==> src/rtl/seq_magnitude_comparator_pkg.sv <==
// -----------------------------------------------------------------------------
// seq_cmp_pkg
// Shared types and elaboration helpers for the iterative magnitude comparator.
//   state_e   : controller states (IDLE, SCAN, DONE)
//   cmp_dims_t: digit count and digit-index width derived from WIDTH/DIGIT
// Optional build macro used by the comparator: SEQ_CMP_EARLY_EXIT_EN.
// -----------------------------------------------------------------------------
package seq_cmp_pkg;

  typedef enum logic [1:0] {
    IDLE = 2'd0,
    SCAN = 2'd1,
    DONE = 2'd2
  } state_e;

  typedef struct packed {
    int unsigned ndig;   // number of DIGIT-bit slices in an operand
    int unsigned idx_w;  // width of the digit index counter (at least 1)
  } cmp_dims_t;

  // Derives the digit count and the index width from the operand geometry.
  function automatic cmp_dims_t cmp_dims(input int unsigned width,
                                         input int unsigned digit);
    cmp_dims_t d;
    d.ndig  = width / digit;
    d.idx_w = (d.ndig > 32'd1) ? unsigned'($clog2(d.ndig)) : 32'd1;
    return d;
  endfunction

endpackage

==> src/rtl/seq_magnitude_comparator_cmp_digit.sv <==
// -----------------------------------------------------------------------------
// cmp_digit
// Combinational unsigned comparator for one DIGIT-bit slice.
// Ports:
//   x, y : digit slices of operand A and operand B
//   gt   : x > y
//   lt   : x < y
// -----------------------------------------------------------------------------
module cmp_digit #(
  parameter int DIGIT = 2
) (
  input  logic [DIGIT-1:0] x,
  input  logic [DIGIT-1:0] y,
  output logic             gt,
  output logic             lt
);

  assign gt = (x > y);
  assign lt = (x < y);

endmodule

==> src/rtl/seq_magnitude_comparator.sv <==
// -----------------------------------------------------------------------------
// seq_magnitude_comparator
// Iterative WIDTH-bit magnitude comparator. Operands are scanned MSB-first,
// DIGIT bits per clock, through a single digit-slice comparator. Signed
// compares are done by flipping the sign bit of both operands (offset binary)
// and comparing unsigned.
// Ports:
//   clk, rst_n   : clock (rising edge), asynchronous active-low reset
//   start        : request, accepted whenever not busy (IDLE or DONE)
//   signed_mode  : sampled with start, 1 = two's-complement compare
//   a, b         : operands, sampled with start
//   busy         : high while scanning
//   done         : one-cycle pulse, results valid
//   a_gt_b, a_lt_b, a_eq_b : registered results, held until next accept
// Build option:
//   SEQ_CMP_EARLY_EXIT_EN : finish on the first unequal digit instead of
//                           always scanning all NDIG digits.
// -----------------------------------------------------------------------------
module seq_magnitude_comparator
  import seq_cmp_pkg::*;
#(
  parameter int WIDTH = 16,
  parameter int DIGIT = 2
) (
  input  logic             clk,
  input  logic             rst_n,
  input  logic             start,
  input  logic             signed_mode,
  input  logic [WIDTH-1:0] a,
  input  logic [WIDTH-1:0] b,
  output logic             busy,
  output logic             done,
  output logic             a_gt_b,
  output logic             a_lt_b,
  output logic             a_eq_b
);

  localparam cmp_dims_t DIMS  = cmp_dims(WIDTH, DIGIT);
  localparam int        NDIG  = int'(DIMS.ndig);
  localparam int        IDX_W = int'(DIMS.idx_w);
  localparam logic [IDX_W-1:0] IDX_LAST = IDX_W'(NDIG - 1);

  state_e           state_q, state_d;
  logic [WIDTH-1:0] a_q, a_d;
  logic [WIDTH-1:0] b_q, b_d;
  logic [IDX_W-1:0] idx_q, idx_d;
  logic             gt_q, gt_d;
  logic             lt_q, lt_d;
  logic             res_gt_q, res_gt_d;
  logic             res_lt_q, res_lt_d;
  logic             res_eq_q, res_eq_d;

  logic [DIGIT-1:0] dig_a_s, dig_b_s;
  logic             dig_gt_s, dig_lt_s;
  logic             last_s, hit_s, finish_s;
  logic [WIDTH-1:0] msb_s;

  // Digit-slice mux: OR of masked slices, selected by the digit index.
  always_comb begin
    dig_a_s = '0;
    dig_b_s = '0;
    for (int i = 0; i < NDIG; i++) begin
      dig_a_s = dig_a_s | (a_q[i*DIGIT +: DIGIT] & {DIGIT{idx_q == IDX_W'(i)}});
      dig_b_s = dig_b_s | (b_q[i*DIGIT +: DIGIT] & {DIGIT{idx_q == IDX_W'(i)}});
    end
  end

  cmp_digit #(
    .DIGIT (DIGIT)
  ) u_cmp_digit (
    .x  (dig_a_s),
    .y  (dig_b_s),
    .gt (dig_gt_s),
    .lt (dig_lt_s)
  );

  assign last_s = (idx_q == '0);
  // First unequal digit seen while no decision has been made yet.
  assign hit_s  = !(gt_q | lt_q) && (dig_gt_s | dig_lt_s);

`ifdef SEQ_CMP_EARLY_EXIT_EN
  assign finish_s = last_s | hit_s;
`else
  assign finish_s = last_s;
`endif

  // Next-state, operand capture, digit scan and result update.
  always_comb begin
    state_d  = state_q;
    a_d      = a_q;
    b_d      = b_q;
    idx_d    = idx_q;
    gt_d     = gt_q;
    lt_d     = lt_q;
    res_gt_d = res_gt_q;
    res_lt_d = res_lt_q;
    res_eq_d = res_eq_q;
    msb_s    = '0;
    msb_s[WIDTH-1] = signed_mode;

    case (state_q)
      IDLE, DONE: begin
        if (start) begin
          state_d  = SCAN;
          a_d      = a ^ msb_s;
          b_d      = b ^ msb_s;
          idx_d    = IDX_LAST;
          gt_d     = 1'b0;
          lt_d     = 1'b0;
          res_gt_d = 1'b0;
          res_lt_d = 1'b0;
          res_eq_d = 1'b0;
        end else begin
          state_d = IDLE;
        end
      end
      SCAN: begin
        // Once a decision exists, lower digits no longer matter.
        if (hit_s) begin
          gt_d = dig_gt_s;
          lt_d = dig_lt_s;
        end else begin
          gt_d = gt_q;
          lt_d = lt_q;
        end
        if (finish_s) begin
          state_d  = DONE;
          res_gt_d = gt_d;
          res_lt_d = lt_d;
          res_eq_d = !(gt_d | lt_d);
        end else begin
          idx_d = idx_q - IDX_W'(1);
        end
      end
      default: begin
        state_d = IDLE;
      end
    endcase
  end

  // State, operand, index and result registers.
  always_ff @(posedge clk or negedge rst_n) begin
    if (!rst_n) begin
      state_q  <= IDLE;
      a_q      <= '0;
      b_q      <= '0;
      idx_q    <= '0;
      gt_q     <= 1'b0;
      lt_q     <= 1'b0;
      res_gt_q <= 1'b0;
      res_lt_q <= 1'b0;
      res_eq_q <= 1'b0;
    end else begin
      state_q  <= state_d;
      a_q      <= a_d;
      b_q      <= b_d;
      idx_q    <= idx_d;
      gt_q     <= gt_d;
      lt_q     <= lt_d;
      res_gt_q <= res_gt_d;
      res_lt_q <= res_lt_d;
      res_eq_q <= res_eq_d;
    end
  end

  assign busy   = (state_q == SCAN);
  assign done   = (state_q == DONE);
  assign a_gt_b = res_gt_q;
  assign a_lt_b = res_lt_q;
  assign a_eq_b = res_eq_q;

endmodule

==> config.mk <==
export PLATFORM = ihp-sg13g2
export DESIGN_NAME = seq_magnitude_comparator
export DESIGN_NICKNAME = d
export VERILOG_FILES = /design/src/rtl/seq_magnitude_comparator_pkg.sv /design/src/rtl/seq_magnitude_comparator_cmp_digit.sv /design/src/rtl/seq_magnitude_comparator.sv
export SDC_FILE = /design/constraint.sdc
export NUM_CORES = 1
export LEC_CHECK = 0
export ABC_CLOCK_PERIOD_IN_PS = 1500
export BUFFER_PORTS_ARGS = -buffer_cell sg13g2_buf_4
export CAP_MARGIN = 20
export CORE_UTILIZATION = 55
export CTS_CLUSTER_DIAMETER = 80
export CTS_CLUSTER_SIZE = 7
export DETAILED_ROUTE_END_ITERATION = 12
export GPL_ROUTABILITY_DRIVEN = 0
export GPL_TIMING_DRIVEN = 1
export PLACE_DENSITY = 0.9
export SLEW_MARGIN = 20
export SYNTH_ARGS = -nofsm -noshare
export SYNTH_HDL_FRONTEND = slang
export SYNTH_SLANG_ARGS = --single-unit
==> constraint.sdc <==
create_clock -name clk -period 1.5 [get_ports clk]
set_input_delay 0.225 -clock clk [delete_from_list [all_inputs] [get_ports clk]]
set_output_delay 0.225 -clock clk [all_outputs]
set_load 0.02 [all_outputs]
Word level (Yosys, flattened, before mapping). Index checks and enable logic that the tools add are counted.

Equal/unequal tests: 12. Reductions and logical operators: 11. Order comparisons: 2. $mul: 0. Bitwise operators: 35. Div/mod/pow operators: 0. Shift-type cells: 0. $add $sub $neg: 1. Muxes and demuxes: 19.

Operators by type and width (count): $and A2 B2 Y2 (16); $xor A16 B16 Y16 (2); $or A2 B2 Y2 (14); $eq A3 B3 Y1 const B (4); $pmux W1 S2 (5); $mux W1 (9); $eq A3 B2 Y1 const B (2); $mux W3 (2); $pmux W3 S2 (1); $reduce_and A3 Y1 (2); $ne A2 B2 Y1 const B (2); $pmux W2 S2 (1); $reduce_and A2 Y1 (2); $eq A3 B1 Y1 const B (1); $logic_not A3 Y1 (1); $or A1 B1 Y1 (3); $sub A3 B1 Y3 const B (1); $eq A2 B1 Y1 const B (1); $eq A2 B2 Y1 const B (1); $gt A2 B2 Y1 (1); $logic_not A1 Y1 (2); $logic_not A2 Y1 (1); $lt A2 B2 Y1 (1); $mux W2 (1); 4 further kinds (4).

Memories kept: 0. Memory bits (read-only): 0. Output and inout port bits: 5. Latch bits: 0. Flip-flop bits (word level): 42. RAM bits: 0.

Logic depth before layout (Yosys ltp). Gate-level depths: netlist of the first run.

Depth in word-level cells: 18. Mapped depth: 8.

Cells and area by module. From an unflattened synthesis of the first run, not the netlist that was laid out.

Cell total of the unflattened synthesis: 159. Area, all modules: 3710.3 µm².

By module, submodules not included: seq_magnitude_comparator (instances 1, cells an instance 151, area each 3637.7 µm²); cmp_digit (instances 1, cells an instance 8, area each 72.6 µm²).

Worst setup path after synthesis of the first run. OpenSTA, ideal clock, no wires.

Path kind: reg-to-reg. Start point: register idx_q[1]. End point: register res_gt_q (netlist: a_gt_b). Cell stages (with the launch flop): 8. Required time: 1.373 ns. Setup slack: 0.345 ns. Period minus slack after synthesis: 1.155 ns. Library setup time: 0.127 ns. Arrival time: 1.029 ns. Cells stage by stage: dfrbpq_1 buf_16 mux2_1 mux2_1 a221oi_1 o21ai_1 a22oi_1 a21oi_1.

Word-level cells in the longest chain between the ends: 16. Elaborated cells on any way between the ends: 48.

RTL lines: from (decl) (line seq_magnitude_comparator.sv:46) `logic [IDX_W-1:0] idx_q, idx_d;`; from (signal assigned) (line seq_magnitude_comparator.sv:157) `idx_q <= idx_d;`; $eq A3 B1 Y1 or $logic_not A3 Y1 (tied branches) (line seq_magnitude_comparator.sv:63, seq_magnitude_comparator.sv:64, seq_magnitude_comparator.sv:77); $and A2 B2 Y2, on equally long branches (line seq_magnitude_comparator.sv:63, seq_magnitude_comparator.sv:64); $or A2 B2 Y2, on equally long branches (7 in a row) (line seq_magnitude_comparator.sv:63, seq_magnitude_comparator.sv:64); $gt A2 B2 Y1 or $lt A2 B2 Y1 (tied branches) (line seq_magnitude_comparator_cmp_digit.sv:18, seq_magnitude_comparator_cmp_digit.sv:19); $or A1 B1 Y1 (line seq_magnitude_comparator.sv:79) `assign hit_s = !(gt_q | lt_q) && (dig_gt_s | dig_lt_s);`; $logic_and A1 B1 Y1 (line seq_magnitude_comparator.sv:79); $mux W1 (line seq_magnitude_comparator.sv:119) `if (hit_s) begin`; $mux W1 (line seq_magnitude_comparator.sv:101) `case (state_q)`; $mux W1 (line seq_magnitude_comparator.sv:126) `if (finish_s) begin`; $pmux W1 S2 (line seq_magnitude_comparator.sv:101); to (signal assigned) (line seq_magnitude_comparator.sv:160) `res_gt_q <= res_gt_d;`; to (decl) (line seq_magnitude_comparator.sv:49) `logic res_gt_q, res_gt_d;`.

Parallel ways exist; a longest one is shown, timed or not. The select of a mux whose other input is x is not followed. A chain may end at the register's enable or synchronous reset.

Worst setup path after layout of the first run.
Start point: register idx_q[2]. End point: register res_lt_q (netlist: a_lt_b).

Word-level cells in the longest chain between the ends: 16. Elaborated cells on any way between the ends: 48.

RTL lines: $eq A3 B1 Y1 or $logic_not A3 Y1 (tied branches) (line seq_magnitude_comparator.sv:63, seq_magnitude_comparator.sv:64, seq_magnitude_comparator.sv:77); $and A2 B2 Y2, on equally long branches (line seq_magnitude_comparator.sv:63, seq_magnitude_comparator.sv:64); $or A2 B2 Y2, on equally long branches (7 in a row) (line seq_magnitude_comparator.sv:63, seq_magnitude_comparator.sv:64); $gt A2 B2 Y1 or $lt A2 B2 Y1 (tied branches) (line seq_magnitude_comparator_cmp_digit.sv:18, seq_magnitude_comparator_cmp_digit.sv:19); $or A1 B1 Y1 (line seq_magnitude_comparator.sv:79); $logic_and A1 B1 Y1 (line seq_magnitude_comparator.sv:79); $mux W1 (line seq_magnitude_comparator.sv:119); $mux W1 (line seq_magnitude_comparator.sv:101); $mux W1 (line seq_magnitude_comparator.sv:126); $pmux W1 S2 (line seq_magnitude_comparator.sv:101); to (signal assigned) (line seq_magnitude_comparator.sv:161) `res_lt_q <= res_lt_d;`; to (decl) (line seq_magnitude_comparator.sv:50) `logic res_lt_q, res_lt_d;`.

Parallel ways exist; a longest one is shown, timed or not. The select of a mux whose other input is x is not followed.

==> flow_summary.yaml, run 1 <==
setup_path:
  cp_slowest_cell: "dfrbpq_1"
  cp.arrival_ns: 1.45
  worstRegToRegCells: 7
  worstPathCellList: "buf_2, mux2_1, a22oi_1, nand2b_1, nand3b_1, a22oi_1, a21oi_1"
  crit_path_start_kind: "flip-flop"
  worstSetupPathType: "reg2reg"
  startpoint: "idx_q[2]"
  crit_top_cell: "a22oi_1"
  critPathMaxStageDelay_ns: 0.30
  cp_max_fo: 8
  reg2reg_slack_ns: 0.14
  cp.required_ns: 1.59
  worst_setup_path_end_kind: "flip-flop"
  reg2reg_to: "a_lt_b"
  r2r-start: "idx_q[2]"
clock_tree:
  clk_pin_slew_ns: 0.05
  cts_tree: "done"
  clock-sinks: 42
  cts_buffers: 9
  cts_root_buf: "buf_4"
  htreeDepth: 3
  clock_latency_ns: 0.22
  clk_path_buf_depth: 2
  hold_buffers: 0
synthesis:
  ys_seq_elements: 42
  yosys.cell_types.count: 26
  avgSynthCellArea_um2: 23.5
  yosys_warnings: 1
  synth.yosys.seq_area_share: 0.551
  synth_nets: 195
  synth_cells: 159
  syn_area_mm2: 0.00373
timing:
  period_share: 0.908
  drv_slew: 0
  fin_worst_skew_ns: 0.00525
  period_minus_slack_ns: 1.36
  rsz0062_at_grt: "no"
  fmax_mhz: 735
  setup_violations: 0
  finalSetupTns_ns: 0
  worst_slack_ns: 0.139
  fanout_violations: 0
  hold_viol: 0
  slew-limit-headroom: 0.878
  worst_pin_slew_ns: 0.306
die:
  die_area_mm2: 0.0138
  die_x_um: 117
  num_rows: 21
  num_tap_cells: 0
  pin_count: 41
  die_y_um: 117
  start_util: 0.573
  core_mm2: 0.00652
placed_design:
  portBuffers: 40
  hpwl_mm: 4.76
  place_ws_ns: 0.104
detailed_routing:
  vias_per_cell: 6.23
  drc: 0
  vias: 1383
  drt_iter0_drc: 107
  wire_per_inst_um: 27.9
  first_pass_iters: 4
  drt_wl_total_mm: 6.20
  postRouteAntennaNets: 0
global_routing:
  gr-total-overflow: 0
  grt_usage: 0.0672
  grt_pass1_vias: 1541
  grt_pass1_wl_mm: 10.2
  grt_max_degree: 9
  antenna_found_initial: 0
cells_and_area:
  regArea_mm2: 0.00206
  drive_gt1_frac: 0.266
  areaGrowthSynthToFinish_pct: 18.8
  antenna_cells: 0
  nFillCells: 287
  nets: 254
  multi_input_area_mm2: 0.00147
outcome:
  status: "completed"
power:
  p_leak_nw: 166
  power_density_mw_per_mm2: 991
  vdd_drop_max_mv: 5.96
job:
  drv_cap: 0
hold_path:
  hold-path-cell-count: 2
  hold_end: "b_q[14]"
  hp-class: "in2reg"
  min_from: "b[14]"
## layout by cell type (no fill, tap or decap), drive strengths merged
cell    netlist  routed
and4          1       1
a22oi         3       3
nand2b        3       3
o21ai         7       7
dfrbpq       42      42
inv           4      10
nand3b        3       3
mux2         40      40
and2          5       5
nand3         2       2
nor2b         4       4
a221oi        2       2
a21oi         7       7
nor3          3       3
xnor2         3       3
and3          2       2
a21o          2       2
mux4          4       4
nand2         8       8
nor2          4       4
buf          10      67
## how the worst max path moves through the flow
stage | end | slack (ns) | cells after the start
3_3_place_gp | a_gt_b | 0.17 | 6
2_1_floorplan | a_gt_b | 0.34 | 7
3_5_place_dp | a_gt_b | 0.10 | 6
5_1_grt | a_lt_b | 0.04 | 7
6_report | a_lt_b | 0.14 | 7
4_1_cts | a_gt_b | 0.09 | 6
## critical path: cells and delay by family (launching register included)
kind / cells / cell delay (ns)
buf+inv: 1 / 0.19
mux: 1 / 0.19
simple gates: 2 / 0.23
flops: 1 / 0.30
compound gates: 3 / 0.34
## metrics by stage
stage,cells,total power [mW],hold slack (ns),area [um2],util
floorplan,159,3.67,0.261,3730,-
global placement,207,3.85,0.274,4270,0.655
detailed placement,207,3.92,0.279,4270,0.655
CTS,222,4.41,0.178,4430,0.680
global route,222,4.64,0.167,4430,0.680
finish,222,4.39,0.189,4430,0.680
## cell type report
type                            instances  area share
Multi-Input combinational cell        103       0.332
Clock inverter                          6     0.00737
Clock buffer                            9      0.0295
Timing Repair Buffer                   58       0.162
Sequential cell                        42       0.465
Inverter                                4     0.00491
## cells in the mapped netlist
| master | number | area, um2 |
|---|---|---|
| a21oi_1 | 7 | 63.5 |
| nand3_1 | 2 | 18.1 |
| buf_4 | 1 | 14.5 |
| nor3_2 | 1 | 16.3 |
| inv_1 | 4 | 21.8 |
| nand2_1 | 8 | 58.1 |
| dfrbpq_1 | 42 | 2060 |
| nand3b_1 | 3 | 38.1 |
| nor3_1 | 2 | 18.1 |
| a22oi_1 | 3 | 32.5 |
| a21o_1 | 2 | 25.4 |
| nor2b_1 | 4 | 36.3 |
| buf_8 | 4 | 94.3 |
| mux2_2 | 4 | 79.8 |
| and4_1 | 1 | 14.5 |
| mux4_1 | 4 | 152 |
| buf_1 | 4 | 29.0 |
| o21ai_1 | 7 | 63.5 |
| buf_16 | 1 | 45.4 |
| and2_1 | 5 | 45.4 |
| and3_1 | 2 | 25.4 |
| nand2b_1 | 3 | 27.2 |
| mux2_1 | 36 | 653 |
| nor2_1 | 4 | 29.0 |
| xnor2_1 | 3 | 43.5 |
| a221oi_1 | 2 | 29.0 |
## state kept, by name, indices dropped and copies added (netlist names)
signal   count
a_q         16
b_q         16
idx_q        3
state_q      2
a_eq_b       1
a_gt_b       1
a_lt_b       1
gt_q         1
lt_q         1
## cells by family (layout without fill, tap and decap cells)
| kind of cell | count (synthesis) | in the layout | synth area share |
|---|---|---|---|
| AND/OR/NAND/NOR | 35 | 35 | 0.0875 |
| XOR/XNOR | 3 | 3 | 0.0117 |
| buffers and inverters | 14 | 77 | 0.0549 |
| multiplexers | 44 | 44 | 0.237 |
| AO/OA/AOI/OAI | 21 | 21 | 0.0573 |
| flip-flops | 42 | 42 | 0.551 |
## per-layer routing
layer   GRT usage  vias to the layer above  wire length, um
Metal1          -                      726                -
Metal2      0.177                      617             3340
Metal5          0                        -                4
Metal3     0.0975                       38             2560
Metal4    0.00517                        2              300
## report_power, final
part | internal, mW | switching (mW) | total [mW]
combinational | 0.846 | 0.553 | 1.40
clock | 0.232 | 0.247 | 0.479
sequential | 2.26 | 0.257 | 2.52
## timing repair
| action | 4_1_cts | 5_1_grt |
|---|---|---|
| setup buffers | 0 | 0 |
| setup endpoints to repair | 0 | 3 |
| gates resized for setup | 0 | 1 |
No activity file was read; power rests on OpenSTA's default activity.
==> inputs of run 2 (changes only) <==
--- a/config.mk
+++ b/config.mk
@@ -14,7 +14,7 @@
 export DETAILED_ROUTE_END_ITERATION = 12
 export GPL_ROUTABILITY_DRIVEN = 0
 export GPL_TIMING_DRIVEN = 1
-export PLACE_DENSITY = 0.9
+export PLACE_DENSITY = 0.79
 export SLEW_MARGIN = 20
 export SYNTH_ARGS = -nofsm -noshare
 export SYNTH_HDL_FRONTEND = slang
==> flow_summary.yaml, run 2 (synthesis gave the netlist of run 1 again) <==
outcome:
  status: "completed"
global_routing:
  grt_util_metal4: 0
  grt_max_degree: 9
  use_metal3: 0.0999
  gr-usage-metal2: 0.164
  gr-total-overflow: 0
  grt_pass1_vias: 1499
  antenna_found_initial: 0
  grt_usage: 0.0639
  grt_pass1_wl_mm: 9.56
  busiest_layer: "Metal2"
placed_design:
  placed_cells: 205
  place_ws_ns: 0.118
  hpwl_mm: 4.69
  portBuffers: 40
timing:
  period_minus_slack_ns: 1.33
  worst_slack_ns: 0.168
  slew-limit-headroom: 0.880
  period_share: 0.888
  fanout_violations: 0
  drv_slew: 0
  rsz0062_at_grt: "no"
  hold_viol: 0
  fmax_mhz: 751
  setup_violations: 0
  fin_worst_skew_ns: 0.00355
  worst_pin_slew_ns: 0.300
  finalSetupTns_ns: 0
setup_path:
  cp_max_fo: 6
  cp.required_ns: 1.60
  worstSetupPathType: "reg2reg"
  worst_setup_path_end_kind: "flip-flop"
  cp.arrival_ns: 1.43
  crit_path_start_kind: "flip-flop"
clock_tree:
  clock_latency_ns: 0.23
  clk_path_buf_depth: 2
  cts_tree: "done"
  cts_setup_buffers: 0
  htreeDepth: 3
  cts_root_buf: "buf_4"
  clock-sinks: 42
  clk_pin_slew_ns: 0.04
  cts_buffers: 9
die:
  pin_count: 41
  num_tap_cells: 0
  die_y_um: 117
  die_area_mm2: 0.0138
  start_util: 0.573
  num_rows: 21
  core_mm2: 0.00652
  die_x_um: 117
detailed_routing:
  first_pass_iters: 4
  drt_wl_total_mm: 5.82
  drt_iter0_drc: 34
  postRouteAntennaNets: 0
  drc: 0
  vias_per_cell: 6.15
  vias: 1352
  wire_per_inst_um: 26.5
cells_and_area:
  antenna_cells: 0
  top_regs: "a_q: 16 flops, b_q: 16 flops, idx_q: 3 flops"
  fin_cells: 220
  final_cell_mix: "49 x buf_4, 41 x dfrbpq_1, 36 x mux2_1, 11 x buf_1, 10 x inv_1"
  final_common_cell: "buf_4"
  areaGrowthSynthToFinish_pct: 18.4
  drive_gt1_frac: 0.273
  post-route-util: 0.678
  nets: 252
power:
  power_mw: 4.37
  power_density_mw_per_mm2: 988
  p_leak_nw: 163
  vdd_drop_max_mv: 7.59
hold_path:
  hp-class: "in2reg"
job:
  drv_cap: 0
-- run 2: final timing paths --
check,slack (ns),from,cells past startpoint,end
setup / recovery,0.17,idx_q[2],7,a_eq_b
max in group asynchronous,0.83,rst_n,3,b_q[14]
setup reg to reg,0.17,idx_q[2],7,a_eq_b
min in group asynchronous,0.20,rst_n,1,a_q[8]
hold / removal,0.19,b[6],2,b_q[6]
hold reg to reg,0.30,a_eq_b,2,a_eq_b
-- run 2: metrics by stage --
stage / cell area, um2 / hold WS (ns)
2_1_floorplan: 3730 / 0.261
3_3_place_gp: 4250 / 0.274
3_5_place_dp: 4250 / 0.289
4_1_cts: 4420 / 0.174
5_1_grt: 4420 / 0.153
6_report: 4420 / 0.185
-- run 2: metal layers --
metal,routed length [um],vias up
Metal1,-,722
Metal2,3080,597
Metal3,2550,33
Metal4,189,0
Metal5,0,-
-- run 2: worst max-delay path, cell delays in order, from the launching register on --
cell	delay, ns
dfrbpq_1	0.26
buf_2	0.16
mux4_1	0.24
mux2_1	0.14
xnor2_1	0.10
and4_1	0.18
nand3_1	0.09
o21ai_1	0.05
-- run 2: cell type report --
class,instances,area (um2)
fillers,305,2100
flip-flops and latches,42,2060
multi-input cells,103,1470
repair buffers,56,706
clock buffers,9,131
clock inverters,6,32.7
inverters,4,21.8
-- run 2: what timing repair did --
action / in CTS / in global routing
resized for setup: 0 / 1
hold buffers: 0 / 0
setup endpoints to repair: 0 / 1
hold endpoints to repair: 0 / 0
-- run 2: where the power goes --
part | switching, mW | internal [mW]
clock | 0.242 | 0.232
sequential | 0.238 | 2.26
combinational | 0.553 | 0.844
total | 1.03 | 3.33
==> inputs of run 3 (changes only) <==
--- a/config.mk
+++ b/config.mk
@@ -6,15 +6,15 @@
 export NUM_CORES = 1
 export LEC_CHECK = 0
 export ABC_CLOCK_PERIOD_IN_PS = 1500
-export BUFFER_PORTS_ARGS = -buffer_cell sg13g2_buf_4
 export CAP_MARGIN = 20
 export CORE_UTILIZATION = 55
 export CTS_CLUSTER_DIAMETER = 80
 export CTS_CLUSTER_SIZE = 7
 export DETAILED_ROUTE_END_ITERATION = 12
+export DONT_BUFFER_PORTS = 1
 export GPL_ROUTABILITY_DRIVEN = 0
 export GPL_TIMING_DRIVEN = 1
-export PLACE_DENSITY = 0.79
+export PLACE_DENSITY = 0.72
 export SLEW_MARGIN = 20
 export SYNTH_ARGS = -nofsm -noshare
 export SYNTH_HDL_FRONTEND = slang
==> flow_summary.yaml, run 3 (synthesis gave the netlist of run 1 again) <==
outcome:
  status: "completed"
die:
  pin_count: 41
  num_tap_cells: 0
  die_area_mm2: 0.0138
  die_x_um: 117
  core_mm2: 0.00652
  num_rows: 21
  start_util: 0.573
  die_y_um: 117
setup_path:
  worst_setup_path_end_kind: "flip-flop"
  critPathMaxStageDelay_ns: 0.26
  worstPathCellList: "buf_2, mux4_1, mux2_2, xnor2_1, and4_1, nand3_1, o21ai_1"
  cp.depth: 7
  cp.required_ns: 1.60
  cp.arrival_ns: 1.45
  worstRegToRegCells: 7
  cp_slowest_cell: "dfrbpq_1"
  worstSetupPathType: "reg2reg"
  path_delay_family: "multiplexers"
  crit_path_start_kind: "flip-flop"
  path_buf_inv: 1
  cp_max_fo: 8
cells_and_area:
  antenna_cells: 0
  regArea_mm2: 0.00206
  final_cell_mix: "42 x dfrbpq_1, 36 x mux2_1, 10 x inv_1, 9 x buf_4"
  drive_gt1_frac: 0.102
  multi_input_area_mm2: 0.00147
  final_common_cell: "dfrbpq_1"
  nFillCells: 328
  top_regs: "a_q: 16 flops, b_q: 16 flops, idx_q: 3 flops"
  post-route-util: 0.584
  areaGrowthSynthToFinish_pct: 1.99
  nets: 208
clock_tree:
  clk_pin_slew_ns: 0.05
  cts_buffers: 9
  clock-sinks: 42
  cts_resized: 0
  clk_path_buf_depth: 2
  hold_buffers: 0
  clock_latency_ns: 0.23
  htreeDepth: 3
  cts_root_buf: "buf_4"
  cts_setup_buffers: 0
  cts_tree: "done"
global_routing:
  gr-total-overflow: 0
  grt_max_degree: 43
  grt_pass1_wl_mm: 8.83
  grt_usage: 0.0596
  antenna_found_initial: 0
  grt_pass1_vias: 1297
timing:
  fanout_violations: 0
  fmax_mhz: 736
  holdWs_ns: 0.0952
  fin_worst_skew_ns: 0.00650
  rsz0062_at_grt: "no"
  finalSetupTns_ns: 0
  hold_viol: 0
  worst_pin_slew_ns: 0.209
  drv_slew: 0
  slew-limit-headroom: 0.916
  period_minus_slack_ns: 1.36
  setup_violations: 0
  period_share: 0.906
power:
  p_leak_nw: 191
  power_density_mw_per_mm2: 1120
  vdd_drop_max_mv: 7.43
detailed_routing:
  wl_metal4_um: 167
  dr_wl_metal3_mm: 2.38
  wl_metal2_mm: 3.03
  wire_per_inst_um: 31.7
  drc: 0
  drt_iter0_drc: 56
  postRouteAntennaNets: 0
  drt_wl_total_mm: 5.58
  vias: 1219
  first_pass_iters: 4
  vias_per_cell: 6.93
job:
  drv_cap: 0
placed_design:
  hpwl_mm: 4.33
  portBuffers: 0
hold_path:
  hp-class: "in2async"
[run 3: cell types whose count changed in the layout (fill, tap and decap cells not counted), sizes merged]
cell  delta
buf     -44
[run 3: worst paths after layout]
check	from	end	slack, ns
max	idx_q[1]	a_eq_b	0.14
min	rst_n	a_q[7]	0.1
max reg2reg	idx_q[1]	a_eq_b	0.14
min reg2reg	gt_q	gt_q	0.30
max in group asynchronous	rst_n	b_q[13]	1.37
min in group clk	a[3]	a_q[3]	0.12
[run 3: per-stage QoR]
stage | power, mW | setup slack [ns] | std cells | area (um2)
after global placement | 3.77 | 0.227 | 161 | 3640
after global routing | 4.51 | 0.0259 | 176 | 3810
after detailed placement | 3.82 | 0.161 | 161 | 3640
after CTS | 4.30 | 0.135 | 176 | 3810
after floorplan | 3.67 | 0.345 | 159 | 3730
final | 4.27 | 0.141 | 176 | 3810
[run 3: area by class of cell]
type                    count  area share
flip-flops and latches     42       0.541
inverters                   4     0.00572
multi-input cells         103       0.386
repair buffers             12      0.0248
clock buffers               9      0.0343
clock inverters             6     0.00858
[run 3: where the power goes]
group	total [mW]	switching, mW	internal (mW)
Sequential	2.50	0.246	2.26
Clock	0.477	0.245	0.232
Combinational	1.29	0.524	0.766
[run 3: per-layer routing]
layer	share of wire	vias to the layer above	global-route usage
Metal2	0.54	545	0.153
Metal4	0.030	2	0.00241
Metal5	0.00054	-	0
Metal3	0.43	30	0.0916
Metal1	-	642	-
